**src/rtl/sram_port_initiator.sv**
```systemverilog
// rtl/sram_port_initiator.sv - request initiator for one dual-port SRAM port with 2-entry response buffer
// Define SRAM_RMW_EN to emulate partial byte-enable writes by read-modify-write.
module sram_port_initiator #(
  parameter int DATA_WIDTH = 32,
  parameter int ADDR_BITS  = 16
) (
  input  logic                    clk_i,
  input  logic                    rst_i,
  input  logic                    req_valid_i,
  output logic                    req_ready_o,
  input  logic                    req_we_i,
  input  logic [DATA_WIDTH/8-1:0] req_be_i,
  input  logic [ADDR_BITS-1:0]    req_addr_i,
  input  logic [DATA_WIDTH-1:0]   req_wdata_i,
  output logic                    rsp_valid_o,
  input  logic                    rsp_ready_i,
  output logic [DATA_WIDTH-1:0]   rsp_data_o,
  output logic                    sram_en_o,
  output logic                    sram_we_o,
  output logic [ADDR_BITS-1:0]    sram_addr_o,
  output logic [DATA_WIDTH-1:0]   sram_wdata_o,
  input  logic [DATA_WIDTH-1:0]   sram_rdata_i
);

  localparam int BE_W = DATA_WIDTH / 8;

  logic [1:0]            count;
  logic                  inflight;
  logic [DATA_WIDTH-1:0] buf_q [2];
  logic                  rd_ptr;
  logic                  wr_ptr;
  logic                  pop;
  logic                  push;
  logic                  accept;
  logic                  space;
  logic [2:0]            occ;

  assign pop         = rsp_valid_o & rsp_ready_i;
  assign push        = inflight;
  assign accept      = req_valid_i & req_ready_o;
  assign rsp_valid_o = (count != 2'd0);
  assign rsp_data_o  = buf_q[rd_ptr];

  // Reads already launched count against buffer space so a push can never overflow.
  assign occ   = {1'b0, count} + {2'b00, inflight};
  assign space = (occ < (3'd2 + {2'b00, pop}));

`ifdef SRAM_RMW_EN
  typedef enum logic {IDLE, RMW_WR} state_t;

  state_t                state;
  state_t                state_n;
  logic                  partial;
  logic [ADDR_BITS-1:0]  rmw_addr;
  logic [BE_W-1:0]       rmw_be;
  logic [DATA_WIDTH-1:0] rmw_wdata;
  logic [DATA_WIDTH-1:0] rmw_merged;

  assign partial     = req_we_i & ~(&req_be_i);
  // The RMW read slot shares sram_rdata_i, so a partial write waits out any read in flight.
  assign req_ready_o = ~rst_i & (state == IDLE) & space & ~(partial & inflight);

  always_ff @(posedge clk_i or posedge rst_i) begin
    if (rst_i) begin
      state     <= IDLE;
      rmw_addr  <= '0;
      rmw_be    <= '0;
      rmw_wdata <= '0;
    end else begin
      state <= state_n;
      if (accept && partial) begin
        rmw_addr  <= req_addr_i;
        rmw_be    <= req_be_i;
        rmw_wdata <= req_wdata_i;
      end
    end
  end

  always_comb begin
    rmw_merged = sram_rdata_i;
    for (int i = 0; i < BE_W; i++) begin
      if (rmw_be[i]) rmw_merged[8*i +: 8] = rmw_wdata[8*i +: 8];
    end
  end

  always_comb begin
    state_n      = state;
    sram_en_o    = 1'b0;
    sram_we_o    = 1'b0;
    sram_addr_o  = req_addr_i;
    sram_wdata_o = req_wdata_i;
    case (state)
      IDLE: begin
        if (accept) begin
          sram_en_o = 1'b1;
          sram_we_o = req_we_i & ~partial;
          if (partial) state_n = RMW_WR;
        end
      end
      RMW_WR: begin
        sram_en_o    = 1'b1;
        sram_we_o    = 1'b1;
        sram_addr_o  = rmw_addr;
        sram_wdata_o = rmw_merged;
        state_n      = IDLE;
      end
      default: state_n = IDLE;
    endcase
  end
`else
  logic unused_be;

  assign unused_be   = ^req_be_i;
  assign req_ready_o = ~rst_i & space;

  always_comb begin
    sram_en_o    = accept;
    sram_we_o    = accept & req_we_i;
    sram_addr_o  = req_addr_i;
    sram_wdata_o = req_wdata_i;
  end
`endif

  always_ff @(posedge clk_i or posedge rst_i) begin
    if (rst_i) begin
      inflight <= 1'b0;
      count    <= 2'd0;
      rd_ptr   <= 1'b0;
      wr_ptr   <= 1'b0;
      buf_q[0] <= '0;
      buf_q[1] <= '0;
    end else begin
      inflight <= accept & ~req_we_i;
      if (push) begin
        buf_q[wr_ptr] <= sram_rdata_i;
        wr_ptr        <= ~wr_ptr;
      end
      if (pop) rd_ptr <= ~rd_ptr;
      count <= count + {1'b0, push} - {1'b0, pop};
    end
  end

endmodule

```
**config.mk**
```make
export PLATFORM = ihp-sg13g2
export DESIGN_NAME = sram_port_initiator
export DESIGN_NICKNAME = d
export VERILOG_FILES = /design/src/rtl/sram_port_initiator.sv
export SDC_FILE = /design/constraint.sdc
export NUM_CORES = 1
export LEC_CHECK = 0
export BUFFER_PORTS_ARGS = -buffer_cell sg13g2_buf_2
export CORE_UTILIZATION = 37
export CTS_BUF_LIST = sg13g2_buf_16
export DETAILED_ROUTE_END_ITERATION = 10
export GPL_TIMING_DRIVEN = 0
export PLACE_DENSITY = 0.62
export SYNTH_ARGS = -nofsm -noshare
export SYNTH_HDL_FRONTEND = slang
export SYNTH_SLANG_ARGS = --single-unit
```
**constraint.sdc**
```tcl
create_clock -name clk_i -period 4.8 [get_ports clk_i]
set_input_delay 1.2 -clock clk_i [delete_from_list [all_inputs] [get_ports clk_i]]
set_output_delay 1.2 -clock clk_i [all_outputs]
set_load 0.01 [all_outputs]
```
# Yosys cells after proc, flatten, opt, wreduce, memory -nomap -nowiden
# Index checks and enable logic that the tools add are counted.
[word_totals]
register_bits = 69
wordCells = 33
output_inout_bits = 84
in_bits = 89
[classes]
add_sub_neg = 4
n_mux = 6
n_lt_le_gt_ge = 4
bitwise_logic = 11
reduce_logical = 2
[ops]
columns = ["operator", "count"]
rows = [
  ["$mux 32", 4],
  ["$bwmux 64", 1],
  ["$demux 32 s1", 1],
  ["$and 1x1->1", 5],
  ["$ge 2x2->1 const B", 2],
  ["$not 1->1", 4],
  ["$not 1->2", 2],
  ["$add 2x1->3", 1],
  ["$add 2x1->3 const A", 1],
  ["$lt 3x3->1", 1],
  ["$add 2x1->2", 1],
  ["$lt 2x1->1 const B", 1],
  ["$reduce_bool 2->1", 1],
  ["$sub 2x1->2", 1],
  ["$logic_and 1x1->1", 1],
]

# Logic depth before layout (Yosys ltp)
[logic_depth]
ltp_word = 7
depth_mapped = 5
depth_no_buf = 3

# Worst setup path after synthesis
# Ideal clock, no wire load.
[synth_path]
path_kind = "input to output"
start = "input port rsp_ready_i"
end = "output port req_ready_o"
path_slack_ns = 2.088
arrival_time_ns = 1.512
cell_stages = 3
required_time_ns = 3.600
path_buffers = 0
path_cell_list = "nand2b_1 > a21o_1 > a21oi_1"
[synth_between]
elab_chain_len = 4
[synth_rtl]
columns = ["item", "line", "source"]
rows = [
  ["start: declaration", "16", "input logic rsp_ready_i,"],
  ["$and 1x1->1", "38", "assign pop = rsp_valid_o & rsp_ready_i;"],
  ["$add 2x1->3", "46", "assign space = (occ < (3'd2 + {2'b00, pop}));"],
  ["$lt 3x3->1", "46", ""],
  ["$and 1x1->1", "114", "assign req_ready_o = ~rst_i & space;"],
  ["end: declaration", "10", "output logic req_ready_o,"],
]
# Every way passes these cells.

# Worst setup path after layout
[layout_path]
start = "input port rsp_ready_i"
end = "output port sram_en_o"
[layout_between]
elab_chain_len = 5
[layout_rtl]
columns = ["item", "line", "source"]
rows = [
  ["$and 1x1->1", "38", ""],
  ["$add 2x1->3", "46", ""],
  ["$lt 3x3->1", "46", ""],
  ["$and 1x1->1", "114", ""],
  ["$and 1x1->1", "40", "assign accept = req_valid_i & req_ready_o;"],
  ["end: declaration", "18", "output logic sram_en_o,"],
]
# Every way passes these cells.

==> flow_summary_export.csv <==
group,metric,value,unit
cells_and_area,final-seq-area,3380,um2
cts,postCtsSetupBuffers,0,
power,cell_internal_pwr,2.12,mW
placed_design,place.port_buffers,120,
setup_path,critical_path_required,3.60,ns
setup_path,crit_cells,5,
cts,cts_buffers,17,
setup_path,endpoint_kind,"primary output",
cts,ctsHoldBuffers,0,
cells_and_area,layout-drive-gt1-share,36.3,%
logic_synthesis,yosysWarningCount,1,
setup_path,cp_top_family,"compound AO/OA/AOI/OAI gates",
timing,relSlewSlack,88.5,%
routing,drc,0,
placed_design,dp_cells,394,
cts,cts_tree,"done",
cells_and_area,final_cell_mix,"buf_2, mux2_1, dfrbpq_1",
timing,drv_slew,0,
power,ir_drop,7.08,mV
power,p_per_area,331,nW/um2
cts,h-tree-depth,4,
routing,vias,2230,
power,p_leak,564,nW
cts,clkTransAtPathRegs,0.02,ns
power,power,2.67,mW
die,chipHeight,162,um
timing,rsz0062_at_grt,"false",
setup_path,rr_endpoint,"buf_q[43]",
run_status,violations,"fanout limit",
timing,clock_skew,0.00432,ns
logic_synthesis,synthesis.nets,343,
logic_synthesis,synthCells,254,
cts,cts-resized-gates,0,
setup_path,crit_slowest_cell,"a21o_1",
timing,finalSetupViolCount,0,
cts,cts_buffer_depth,2,
routing,first_pass_iters,3,
routing,metal2Wirelength,5700,um
timing,setup_tns,0,ns
cts,clock-root-buffer,"buf_16",
placed_design,hpwl,10400,um
routing,final_antenna_net_count,0,
hold_path,hold_path_class,"reg -> reg",
setup_path,reg2reg_slack,3.71,ns
power,pwr-share-comb,26.5,%
cells_and_area,design_area,8070,um2
die,fp-row-count,33,
setup_path,crit_fanout,4,
setup_path,critPathKind,"in -> out",
global_routing,antenna_found_initial,0,
setup_path,critPathLaunchType,"primary input",
global_routing,overflow,0,
setup_path,path_cells,"buf_2 -> nand2b_1 -> a21o_1 -> a21oi_1 -> buf_2",
logic_synthesis,synth_area_per_cell,23.6,um2
routing,postRouteWirelength,12700,um
cells_and_area,final_cells,422,
timing,finalHoldViolCount,0,
die,core-area,15800,um2
cells_and_area,fin_util,51.0,%
logic_synthesis,ys_seq_area_share,56.3,%
die,start_util,38.0,%
hold_path,min_path_cells,1,
timing,drv_fanout,1,
setup_path,cp-endpoint,"sram_en_o",
timing,worst_pin_slew,0.289,ns
global_routing,grt_pass1_vias,2726,
setup_path,path_buf_inv,2,
placed_design,place_congestion,0.662,
global_routing,grt_max_degree,17,
die,io_pins,173,
routing,via_per_inst,5.28,
setup_path,crit_start,"rsp_ready_i",
setup_path,arrival,1.69,ns
setup_path,reg2regPathDepth,6,
timing,fmax,0.346,GHz
cts,cts_sinks,69,
logic_synthesis,netlist_area,6000,um2
cells_and_area,fillers,824,
power,seqPwrFrac,46.6,%
die,die_area,26400,um2
global_routing,grt_pass1_wl,19100,um
setup_path,reg2reg_from,"inflight",
cells_and_area,antenna_cells,0,
timing,period_needed,2.89,ns
power,clkPwrFrac,26.9,%
cells_and_area,final_common_cell,"buf_2",
setup_path,cpPeakStageDelay,0.15,ns
power,sw_frac_of_total,20.8,%
routing,wl_per_cell,30.0,um
timing,post-route-period-util,60.2,%
routing,wl_metal4,19,um
cells_and_area,num-nets-final,502,
global_routing,track_usage,6.68,%
die,die_x,162,um
power,p_switching,0.555,mW
logic_synthesis,ys_types,27,
setup_path,cpMostUsedCell,"buf_2",
routing,drt_iter0_markers,101,
logic_synthesis,ys_ff_latch,69,
run_status,status,"finished, violations left",
placed_design,place_area,7240,um2
cells_and_area,multiInputGateArea,2030,um2
cts,clock_latency,0.21,ns
flow_run,drv_cap,0,
routing,metal3WireLength,6950,um
cells_and_area,area_delta_synth_final,34.4,%
die,nWellTaps,0,
==> stage by stage <==
stage	hold slack [ns]	setup slack (ns)
2_1_floorplan	0.266	2.09
3_3_place_gp	0.277	1.63
3_5_place_dp	0.279	1.90
4_1_cts	0.285	1.90
5_1_grt	0.304	1.84
6_report	0.286	1.91
==> cell usage after synthesis, drive strengths merged <==
library cell | number | share of area, %
nand3 | 2 | 0.30
nand4 | 1 | 0.18
and2 | 1 | 0.15
inv | 2 | 0.18
nand3b | 1 | 0.21
nand2 | 3 | 0.42
or2 | 1 | 0.15
or4 | 1 | 0.24
mux2 | 96 | 29
buf | 60 | 9.8
xnor2 | 1 | 0.24
a21oi | 2 | 0.30
nand2b | 4 | 0.70
dfrbpq | 69 | 56
o21ai | 3 | 0.45
nor2b | 2 | 0.30
nor2 | 1 | 0.12
a21o | 1 | 0.21
and3 | 1 | 0.21
xor2 | 2 | 0.48
==> layer usage <==
metal / GRT usage, % / part of all wire, %
Metal5: 0 / 0
Metal4: 0 / 0.15
Metal3: 12.7 / 55
Metal2: 14.1 / 45
==> power groups by stage <==
stage / combinational (mW) / clock (mW) / sequential, mW
floorplan: 0.466 / 0 / 1.23
global placement: 0.699 / 0 / 1.25
detailed placement: 0.721 / 0 / 1.25
CTS: 0.725 / 0.731 / 1.25
global route: 0.771 / 0.757 / 1.27
finish: 0.707 / 0.718 / 1.25
==> how the worst min path moves through the flow <==
stage          startpoint  endpoint  slack, ns
5_1_grt            wr_ptr    wr_ptr       0.30
4_1_cts            wr_ptr    wr_ptr       0.29
3_5_place_dp       wr_ptr    wr_ptr       0.28
3_3_place_gp       wr_ptr    wr_ptr       0.28
6_report           wr_ptr    wr_ptr       0.29
2_1_floorplan      wr_ptr    wr_ptr       0.27
==> flip-flops by register name, summed over array words and instances, names as in the netlist <==
name,flops
count,2
wr_ptr,1
inflight,1
rd_ptr,1
buf_q,64
==> kinds of logic (layout without fill, tap and decap cells) <==
family	count (synthesis)	after routing	share of synthesized area (%)
compound gates	6	6	0.967
flops	69	69	56.3
xor+xnor	3	3	0.725
simple gates	18	18	2.99
buf+inv	62	230	9.94
mux	96	96	29.1
==> cell type report <==
cell class / count / share of cell area, %
sequential: 69 / 41.9
clock inverter: 11 / 0.742
multi-input combinational: 123 / 25.1
timing repair buffer: 140 / 15.3
buffer: 60 / 7.26
inverter: 2 / 0.135
clock buffer: 17 / 9.56
Power figures use the tool's default switching activity.
